## config.mk

```make
export PLATFORM = ihp-sg13g2
export DESIGN_NAME = iq_modulation
export DESIGN_NICKNAME = d
export VERILOG_FILES = /design/src/rtl/iq_pkg.sv /design/src/rtl/lo_phase_gen.sv /design/src/rtl/iq_modulation.sv
export SDC_FILE = /design/constraint.sdc
export NUM_CORES = 1
export LEC_CHECK = 0
export BUFFER_PORTS_ARGS = -buffer_cell sg13g2_buf_4
export CORE_MARGIN = 20
export CORE_UTILIZATION = 49
export CTS_CLUSTER_SIZE = 8
export DETAILED_ROUTE_END_ITERATION = 8
export HOLD_SLACK_MARGIN = 0.06
export PLACE_DENSITY_LB_ADDON = 0.1
export SETUP_SLACK_MARGIN = 0.3
export SKIP_CTS_REPAIR_TIMING = 1
export SYNTH_ARGS = -nofsm -noshare
export SYNTH_HDL_FRONTEND = slang
export SYNTH_SLANG_ARGS = --single-unit
```

## constraint.sdc

```tcl
create_clock -name clk -period 0.8 [get_ports clk]
set_clock_uncertainty 0.05 [all_clocks]
set_input_delay 0.08 -clock clk [delete_from_list [all_inputs] [get_ports clk]]
set_output_delay 0.08 -clock clk [all_outputs]
set_load 0.01 [all_outputs]
```

## src/rtl/iq_pkg.sv

```systemverilog
// Shared types and helpers for the IQ modulator/demodulator LO path.
package iq_pkg;

    localparam int DATA_W_DEFAULT = 5;

    localparam logic signed [1:0] LO_POS  = 2'sb01;
    localparam logic signed [1:0] LO_ZERO = 2'sb00;
    localparam logic signed [1:0] LO_NEG  = 2'sb11;

    typedef enum logic [1:0] {
        PH_0   = 2'd0,
        PH_90  = 2'd1,
        PH_180 = 2'd2,
        PH_270 = 2'd3
    } lo_phase_t;

    function automatic logic signed [1:0] lo_cos(input lo_phase_t p);
        case (p)
            PH_0:    return LO_POS;
            PH_180:  return LO_NEG;
            default: return LO_ZERO;
        endcase
    endfunction

    function automatic logic signed [1:0] lo_sin(input lo_phase_t p);
        case (p)
            PH_90:   return LO_POS;
            PH_270:  return LO_NEG;
            default: return LO_ZERO;
        endcase
    endfunction

endpackage

```

## src/rtl/lo_phase_gen.sv

```systemverilog
// Four-phase fs/4 quadrature LO. The phase presented on "phase"/cos/sin is
// the one to apply to a sample accepted this cycle: a sync request forces
// PH_0 immediately so the synced sample itself is rotated with PH_0.
//
// state  | meaning
// PH_0   | cos=+1, sin= 0
// PH_90  | cos= 0, sin=+1
// PH_180 | cos=-1, sin= 0
// PH_270 | cos= 0, sin=-1
module lo_phase_gen
    import iq_pkg::*;
#(
    parameter bit PHASE_DIR = 1'b0
) (
    input  logic              clk,
    input  logic              resetn,
    input  logic              advance,
    input  logic              sync,
    output lo_phase_t         phase,
    output logic signed [1:0] cos_val,
    output logic signed [1:0] sin_val
);

    lo_phase_t state;

    function automatic lo_phase_t step(input lo_phase_t p);
        if (PHASE_DIR)
            return lo_phase_t'(p - 2'd1);
        else
            return lo_phase_t'(p + 2'd1);
    endfunction

    // Effective phase for this cycle, with sync overriding the stored state.
    always_comb begin
        phase   = sync ? PH_0 : state;
        cos_val = lo_cos(phase);
        sin_val = lo_sin(phase);
    end

    // Phase register: step past the phase just used, or park at PH_0 on a bare sync.
    always_ff @(posedge clk or negedge resetn) begin
        if (!resetn)
            state <= PH_0;
        else if (advance)
            state <= step(phase);
        else if (sync)
            state <= PH_0;
    end

endmodule

```

## src/rtl/iq_modulation.sv

```systemverilog
// fs/4 IQ up-rotator: baseband I/Q -> IF I/Q with a one-register output stage.
// Optional build macro MOD_SAT_EN: when defined, negating the most-negative
// sample saturates to the most-positive value instead of wrapping.
module iq_modulation
    import iq_pkg::*;
#(
    parameter int DATA_W    = DATA_W_DEFAULT,
    parameter bit PHASE_DIR = 1'b0
) (
    input  logic                     clk,
    input  logic                     resetn,
    input  logic                     bb_rdy,
    input  logic signed [DATA_W-1:0] I_BB,
    input  logic signed [DATA_W-1:0] Q_BB,
    input  logic                     lo_sync,
    output logic signed [DATA_W-1:0] I_IF,
    output logic signed [DATA_W-1:0] Q_IF,
    output logic signed [1:0]        cosine_out,
    output logic signed [1:0]        sine_out,
    output logic                     mod_rdy
);

    lo_phase_t               phase;
    logic signed [1:0]       lo_c;
    logic signed [1:0]       lo_s;
    logic signed [DATA_W-1:0] i_nxt;
    logic signed [DATA_W-1:0] q_nxt;

    lo_phase_gen #(.PHASE_DIR(PHASE_DIR)) u_lo (
        .clk     (clk),
        .resetn  (resetn),
        .advance (bb_rdy),
        .sync    (lo_sync),
        .phase   (phase),
        .cos_val (lo_c),
        .sin_val (lo_s)
    );

`ifdef MOD_SAT_EN
    localparam logic signed [DATA_W-1:0] S_MIN = {1'b1, {(DATA_W-1){1'b0}}};
    localparam logic signed [DATA_W-1:0] S_MAX = {1'b0, {(DATA_W-1){1'b1}}};

    function automatic logic signed [DATA_W-1:0] neg(input logic signed [DATA_W-1:0] x);
        if (x == S_MIN)
            return S_MAX;
        return -x;
    endfunction
`else
    function automatic logic signed [DATA_W-1:0] neg(input logic signed [DATA_W-1:0] x);
        return -x;
    endfunction
`endif

    // LO values are only 0/+-1, so the rotation reduces to swap/negate per phase.
    always_comb begin
        i_nxt = I_BB;
        q_nxt = Q_BB;
        case (phase)
            PH_0: begin
                i_nxt = I_BB;
                q_nxt = Q_BB;
            end
            PH_90: begin
                i_nxt = Q_BB;
                q_nxt = neg(I_BB);
            end
            PH_180: begin
                i_nxt = neg(I_BB);
                q_nxt = neg(Q_BB);
            end
            PH_270: begin
                i_nxt = neg(Q_BB);
                q_nxt = I_BB;
            end
            default: begin
                i_nxt = I_BB;
                q_nxt = Q_BB;
            end
        endcase
    end

    // Output stage: data and LO tag update together on accepted samples, hold otherwise.
    always_ff @(posedge clk or negedge resetn) begin
        if (!resetn) begin
            I_IF       <= '0;
            Q_IF       <= '0;
            cosine_out <= LO_POS;
            sine_out   <= LO_ZERO;
            mod_rdy    <= 1'b0;
        end else begin
            mod_rdy <= bb_rdy;
            if (bb_rdy) begin
                I_IF       <= i_nxt;
                Q_IF       <= q_nxt;
                cosine_out <= lo_c;
                sine_out   <= lo_s;
            end
        end
    end

endmodule

```

; Word-level counts from Yosys, hierarchy flattened
; Cells that the tools add are included.
; Widths: inputs -> output; s select.
[word_totals]
ff_bits = 17
elab_cells = 19
output_inout_bits = 15
[classes]
eq_ne = 3
n_reduce_logical = 1
n_mux = 6
n_addsub = 3
[ops]
columns = op, n
row1 = $pmux 5 s4, 2
row2 = $neg 5->5, 2
row3 = $pmux 2 s2, 2
row4 = $eq 2x2->1 const B, 2
row5 = $mux 2, 2
row6 = $add 2x1->2 const B, 1
row7 = $eq 2x1->1 const B, 1
row8 = $logic_not 2->1, 1

; Longest topological paths before layout
; Gate-level depths: netlist of the first run.
[logic_depth]
depth_word = 3
mapped_depth = 5

; Hierarchy
; Synthesis of the first run repeated with hierarchy kept, for this count alone.
[unflattened]
hier_cells = 139
hier_area_um2 = 2079.2
[by_module_without_submodules]
columns = module, cells_per_inst, n_inst, area_each_um2
row1 = iq_modulation, 127, 1, 1874.2
row2 = lo_phase_gen, 12, 1, 205.0

; Worst setup path after synthesis of the first run
; Ideal clock, no wire load.
[synth_timing]
path_type = register to register
from = register u_lo.state[0]
to = register I_IF[1]
setup_time_ps = 131
path_slack_ps = -53
path_buffers = 1
required_time_ps = 619
arrival_ps = 671
path_stages_with_launch = 6
synth_period_minus_slack_ps = 853
cell_sequence = dfrbpq_1 > buf_2 > nor2b_1 > a21o_1 > a221oi_1 > a22oi_1
[synth_via]
elab_chain_cells = 3
word_cells_on_any_way = 6
[synth_lines]
columns = element, line_no
row1 = from (decl), lo_phase_gen.sv:24  ; lo_phase_t state;
row2 = from (signal assigned), lo_phase_gen.sv:45  ; state <= step(phase);
row3 = $mux 2 (*), n/a
row4 = $eq 2x2->1 (tied with other cells), iq_modulation.sv:58  ; case (phase)
row5 = $pmux 5 s4 (*), iq_modulation.sv:58
row6 = to (signal assigned), iq_modulation.sv:93  ; I_IF <= i_nxt;
row7 = to (decl), iq_modulation.sv:16  ; output logic signed [DATA_W-1:0] I_IF,
; Every way passes the cells marked *; elsewhere a longest branch is shown, timed or not.
; A chain may end at the register's enable or synchronous reset.

; Worst setup path in the final report of the first run
[layout_timing]
from = register u_lo.state[0]
to = register Q_IF[4]
[layout_via]
elab_chain_cells = 3
word_cells_on_any_way = 6
[layout_lines]
columns = element, line_no
row1 = $mux 2 (*), n/a
row2 = $eq 2x2->1 (tied with other cells), iq_modulation.sv:58
row3 = $pmux 5 s4 (*), iq_modulation.sv:58
row4 = to (signal assigned), iq_modulation.sv:94  ; Q_IF <= q_nxt;
row5 = to (decl), iq_modulation.sv:17  ; output logic signed [DATA_W-1:0] Q_IF,
; Marks and branches as above.

==> results of run 1 <==
-- worst max-delay path: stages (launching register included) --
cell      delay (ps)
dfrbpq_2         220
nor2b_2          180
buf_1            110
and2_1            80
a221oi_1          70
a22oi_1           70
-- kinds of logic after synthesis --
logic type | Yosys count | share of synthesized area, %
AO/OA/AOI/OAI | 34 | 18.4
XOR/XNOR | 6 | 4.21
buffers and inverters | 19 | 9.74
flip-flops | 17 | 40.3
multiplexers | 5 | 4.39
AND/OR/NAND/NOR | 42 | 23.0
-- flip-flops by register name, indices dropped and copies added (netlist names) --
name and count:
I_IF 5, Q_IF 5, cosine_out 2, sine_out 2, u_lo.state 2, mod_rdy 1
-- per-layer routing --
metal	routed length, um	vias to the layer above	part of all wire [%]	track usage, %
Metal5	0	-	0	0
Metal1	-	619	-	-
Metal2	2550	545	53	16.0
Metal3	2070	40	43	9.34
Metal4	214	0	4.4	0
-- final cells by class --
type	instances	area share (%)
multi-input cells	87	34.5
repair buffers	84	32.8
flip-flops and latches	17	28.4
inverters	11	2.23
clock buffers	5	1.51
clock inverters	3	0.542
-- metrics by stage --
step	power [mW]	utilization, %	setup slack (ps)
floorplan	1.62	-	-20.2
global placement	1.86	67.6	-76.7
detailed placement	1.87	67.6	-103
CTS	2.21	69.2	-133
global route	2.50	76.9	-210
finish	2.39	76.9	-127
-- power groups by stage --
stage                     Combinational, mW  Sequential, mW  Clock [mW]
after floorplan                       0.283            1.34           0
after global placement                0.540            1.32           0
after detailed placement              0.548            1.32           0
after CTS                             0.551            1.31       0.353
after global routing                  0.765            1.35       0.389
final                                 0.705            1.34       0.348
-- path summary, 6_finish.rpt --
path	from	end	depth (start not counted)
max in group asynchronous	resetn	sine_out[0]	2
worst min register to register	I_IF[0]	I_IF[0]	2
worst max register to register	u_lo.state[0]	Q_IF[4]	5
worst min-delay path	bb_rdy	mod_rdy	1
min in group asynchronous	resetn	I_IF[3]	1
worst max-delay path	u_lo.state[0]	Q_IF[4]	5
-- cells in the final DEF (no fill, tap or decap), types with 11 or more instances in the layout --
cell type | netlist | layout
buf_8 | 2 | 15
buf_4 | 1 | 16
buf_1 | 2 | 44
dfrbpq_2 | 0 | 13
buf_2 | 2 | 14
a22oi_1 | 11 | 11
inv_1 | 10 | 12
==> impl_summary.md, run 1 <==
Pwr
The leakage dissipation is roughly 84 nW. The sequential share of power is 56.0%. The clock network is responsible for 14.5% of the overall power. The net switching share of the total power is 23.0%.

In this run the power density over the cells is 794 nW/um^2. The internal power of the cells totals around 1.8 mW. The worst-case IR drop observed on VDD is between 0.007 and 0.008 V. The switching power is 550 uW. The combinational fraction of design power is 29.5%.

Drt
The remaining number of nets flagged by the antenna check after routing is 0. The pre-antenna-repair detailed-routing pass consisted of 4 iterations. The DRC violation count after routing is 0. After detailed routing, the average wire length per cell comes to 23.3 um. In the routed layout, each cell is associated on average with a via count of 5.82. The aggregate routed wire length is 4830 um. The detailed router's first-iteration violation count is 150. The overall via count from detail_route is roughly 1,200.

STA
The number of max-fanout violations in the final report is 0. The final hold violation count is 1. The worst pin sits at a relative slew slack of 91.5%. In the finished design, the share of the clock period the worst path needs comes to 116%. The setup violation total in the final timing report is 14. The accumulated negative setup slack is -1370 ps. Once routing completed, OpenROAD measured the worst setup slack at -127 ps. The number of pins with negative max-slew slack in the final report came to 0. Static timing analysis puts the maximum clock frequency at 1.08 GHz. The transition at the pin with the smallest max-transition slack is roughly 210 ps. Setup repair after global routing could not meet its margin everywhere. The post-route minimum period is 927 ps. Hold timing on the final database bottoms out at a slack of -63.2 ps.

Finish
The finished layout holds slightly above 200 standard cells, fillers aside. In the final layout, the multi-input gates occupy 1040 um^2. The number of antenna diodes in the final layout is 0.

The finished cells cover about 3000 um^2. The sequential cells in the finished layout cover a total of 856 um^2. The area overhead of the layout relative to synthesis is 45.6%.

The final-layout fill cell count is 167. The proportion of layout cells with a drive suffix above 1 is 35.7%. The net count of the finished layout is 220.

Critical path
In this run the worst path has a maximum fanout of 7. The critical path class is register to register. STA classifies the critical path endpoint as a register. The critical path data required time is between 800 and 900 ps.

The data arrival time of the worst path is between 900 and 1000 ps. Across all register-to-register paths, the minimum setup slack is -130 ps. STA classifies the critical path startpoint as a register.

Synth
The biggest area consumer among synthesized cells is dfrbpq_1. For this run, the number of Yosys warnings is 1. The post-synthesis register bit count is 17. The synthesized netlist cell count is 123. The number of nets in the synthesized netlist is 137. After synthesis, the most frequently instantiated cells are 17 x dfrbpq_1, 11 x a22oi_1, 10 x inv_1. Yosys attributes the largest share of cell area to dfrbpq_1 40%, a22oi_1 5.8%, mux2_1 4.4%. Among all flip-flop cells after synthesis, the most frequent one is dfrbpq_1. The count of distinct cell types in the synthesized netlist is 33. For this run, the register share of the synthesized area comes to 40.3%. The most instantiated library cell after synthesis is dfrbpq_1.

The post-synthesis cell area is 2070 um^2. A synthesized cell averages 16.8 um^2. Summed over its instances, the top area cell type makes up between 40% and 50% of the synthesized netlist area.

Global route
The via count of the first global-routing pass came to 1,160. Entering global routing, the biggest net connects 9 pins. The first-pass GRT wire length is 7220 um. The initial antenna violation count is 0. The total congestion overflow is 0. In the global route stage, overall resource usage came out at 6.11%.

CTS
Clock tree synthesis inserted a total of 5 buffers. CTS saw 17 sinks. The later-pin clock latency in the skew report is 200 ps. The cell at the root of the clock tree is buf_2.

TritonCTS built the clock tree. Clock-pin slew was measured on the worst setup and hold paths at 70 ps. The number of levels in the clock H-tree is 2.

The maximum number of buffers from clock root to sink is 2.

Place
Once placement completed, the tool counted placed cells totaling 184. After legalization and detailed placement, the total HPWL measured 3540 um. During placement, the flow inserted port buffers numbering 28.

The routability-driven placement congestion ratio is 0.536. The placed instances occupy a cell area of 2650 um^2.

Hold path
The min-delay analysis places its worst path in the category primary input to register.

Floorplanning
The initial core utilization is 52.8%. The number of cell rows is 16. The total area inside the core boundary comes to 3920 um^2. The number of primary I/O pins is 29. The width of the die is 105 um. The floorplan step defined a die boundary enclosing 11,000 um^2.

During tapcell insertion the tool placed 0 well taps. The die extent in y is 105 um.

Outcome
The checks that failed: negative hold slack, negative setup slack. The run finished, with violations left.

Flow run
The number of max-capacitance violations reported is 0.
Note: power is estimated with default switching activity, not from simulation.
==> inputs of run 2 (changes only) <==
--- a/config.mk
+++ b/config.mk
@@ -5,9 +5,13 @@
 export SDC_FILE = /design/constraint.sdc
 export NUM_CORES = 1
 export LEC_CHECK = 0
+export ABC_CLOCK_PERIOD_IN_PS = 800
 export BUFFER_PORTS_ARGS = -buffer_cell sg13g2_buf_4
+export CAP_MARGIN = 10
+export CELL_PAD_IN_SITES_DETAIL_PLACEMENT = 0
+export CELL_PAD_IN_SITES_GLOBAL_PLACEMENT = 1
 export CORE_MARGIN = 20
-export CORE_UTILIZATION = 49
+export CORE_UTILIZATION = 39
 export CTS_CLUSTER_SIZE = 8
 export DETAILED_ROUTE_END_ITERATION = 8
 export HOLD_SLACK_MARGIN = 0.06
==> run 2 against run 1 <==
  * The run ends with negative setup slack unresolved
  * Non-clock buffer count rose by 6
  * Sequential share of layout area fell by 1.2 points
  * Worst hold slack improved by 91 ps
  * Sequential power barely moved
  * Global-route usage fell by 0.67 points
  * Final cell count rose by 2.9%
  * Power rose by 5.1%
  * Register-to-register slack improved by 30 ps
  * Clock-buffer cell count did not move
  * Clock power rose by 31%
  * Die area rose by 16%
  * Routed wire length rose by 1.6%
  * Largest power group unchanged
==> impl_summary.md, run 2 (same netlist as run 1, synthesis figures left out) <==
Finish
The share of the core filled with cells in the final layout is 63.6% (-13 points). The largest registers in the layout are I_IF (5), Q_IF (5). The most common cell after layout, fill and taps aside is buf_1. The area overhead of the layout relative to synthesis is 51.6%. The number of antenna cells inserted is 0 (unchanged). The count of placed standard cells in the final layout, fillers left out was 213 (+2.9%).

Leaving out fill and tap cells, the most frequent cells in the layout are 47 x buf_1, 22 x buf_4, 16 x buf_8. The number of nets in the layout is 226 (+2.7%). The finished layout cell area was 3140 um^2 (+4.1%). The proportion of layout cells with a drive suffix above 1 was 37.1% (+1.3 points).

Global route
The overall routing resource usage is 5.44% (-0.67 points). The total congestion overflow is 0 (unchanged). The pin count of the biggest net entering global routing is 9 (unchanged). The initial antenna violation count came to 0 (unchanged). The first-pass GRT wire length is 7450 um (+3.2%).

The via count of the first global-routing pass is 1,202 (+3.6%).

Outcome
The checks that failed: negative setup slack. The run finished, with violations left.

Drt
The detailed router's first-iteration violation count came to 55 (-63%). The routed via count divided by cell count is 5.40 (-7.1%). The wire length per cell after detailed routing is 23.1 um (-1.2%).

The overall via count from detail_route came to 1,151 (-4.4%). The remaining number of nets flagged by the antenna check after routing is 0 (unchanged). The aggregate routed wire length came to 4910 um (+1.6%). The DRC violation count after routing was 0 (unchanged). The iteration count of the initial detailed-routing pass is 4 (unchanged).

Hold path
The type of the most critical hold path is primary input to asynchronous set/reset pin.

Place
The area of placed instances came to 2770 um^2 (+4.7%). The routability-driven placement congestion ratio is 0.513 (-4.4%). The post-DP HPWL is 3900 um (+10%). The count of input and output buffers was 28 (unchanged). The post-place setup slack was -98.5 ps (+4.80 ps). The number of instances in the placed design is 193 (+4.9%).

Critical path
STA classifies the critical path endpoint as a register. The data arrival time of the worst path is 920 ps (-30 ps). The critical path class is register to register. In this run the critical register-to-register path is launched from u_lo.state[0]. Walking the worst path, the cells encountered are buf_2 > nand2b_2 > buf_4 > mux2_1 > mux2_1. The critical path data required time is 820 ps (about the same).

STA classifies the critical path startpoint as a register. The capture instance of the worst register-to-register path is Q_IF[0]. The worst reg2reg path depth was 5 (unchanged). The worst reg-to-reg setup slack is -100 ps (+30 ps). The critical path's slowest cell is dfrbpq_2.

The maximum fanout encountered on the critical timing path is 5 (-2). The largest incremental delay on the critical path was 190 ps (-30 ps). The cell type with the highest occurrence count on the critical path is mux2_1.

STA
The final hold slack came to 27.3 ps (+90.5 ps). The headroom to the max-slew limit is 91.0% (-0.50 points). The final hold violation count was 0 (-1).

The number of max-fanout violations in the final report is 0 (unchanged). The number of pins with negative max-slew slack in the final report is 0 (unchanged). The final worst-path setup slack is -101 ps (+25.9 ps). The highest clock rate is 1.11 GHz (+2.9%). The share of the clock period used by the worst path is 113% (-3.2 points). The post-route minimum period is 901 ps (-25.9 ps). The setup violation total in the final timing report is 15 (+1). The transition at the pin with the smallest max-transition slack was 226 ps (+12.5 ps). The accumulated negative setup slack is -874 ps (+492 ps). Setup repair after global routing could not meet its margin everywhere.

Pwr
The worst supply voltage drop on vdd was 0.00821 V (+8.5%). The leakage dissipation is 135 nW (+61%). The power per unit of standard cell area is 802 nW/um^2 (+0.99%). The overall power of the completed layout came to 2.51 mW (+5.1%).

CTS
The clock-pin slew of the registers on the worst-case setup and hold paths is 40 ps (-30 ps). The clock sink count was 17 (unchanged). The number of buffers added by the clock tree synthesis step was 5 (unchanged). In this run the clock root is driven by a buf_4. The number of levels in the clock H-tree is 2 (unchanged). The maximum number of buffers from clock root to sink was 2 (unchanged). The later-pin clock latency in the skew report is 190 ps (about the same). The clock tree from TritonCTS is done.

Floorplanning
The number of cell rows is 18 (+2). The number of primary I/O pins came to 29 (unchanged). The die extent in y is 113 um (+7.5%). The area of the core is 4930 um^2 (+26%). The width of the die was 113 um (+7.5%). The initial core utilization is 41.9% (-11 points).

The die outline area is 12,700 um^2 (+16%). The number of tap cells inserted is 0 (unchanged).

Flow run
The number of max-capacitance violations reported is 0 (unchanged).
run 2: changes by cell type in the layout (fill, tap and decap cells not counted), sizes merged:
cell  before  now
buf       89   95
run 2: layout make-up:
| type | count | area (um^2) |
|---|---|---|
| clock inverters | 3 | 16.3 |
| inverters | 11 | 67.1 |
| clock buffers | 5 | 72.6 |
| flip-flops and latches | 17 | 853 |
| multi-input cells | 87 | 1070 |
| fillers | 278 | 1800 |
| repair buffers | 90 | 1060 |
run 2: routing by layer:
layer | global-route usage, % | vias up | wire, um
Metal1 | - | 632 | -
Metal3 | 8.65 | 31 | 2100
Metal4 | 0 | 2 | 134
Metal2 | 13.8 | 486 | 2670
Metal5 | 0 | - | 4
run 2: how the worst max path moves through the flow:
stage	from	to	slack, ps	cells after the start
after floorplan	u_lo.state[0]	I_IF[1]	-20	4
after global placement	u_lo.state[0]	I_IF[1]	-80	5
after detailed placement	I_BB[1]	I_IF[4]	-100	5
after CTS	u_lo.state[0]	I_IF[1]	-100	4
after global routing	u_lo.state[0]	I_IF[4]	-150	5
final	u_lo.state[0]	Q_IF[0]	-100	5
run 2: critical path: cells and delay by family (launching register included):
| kind | cells | cell delay [ps] |
|---|---|---|
| buf+inv | 2 | 200 |
| flops | 1 | 190 |
| mux | 2 | 270 |
| simple gates | 1 | 70 |
run 2: report_power, final:
group          internal (mW)  switching, mW
sequential              1.29         0.0518
clock                  0.241          0.216
combinational          0.430          0.290
total                   1.96          0.557
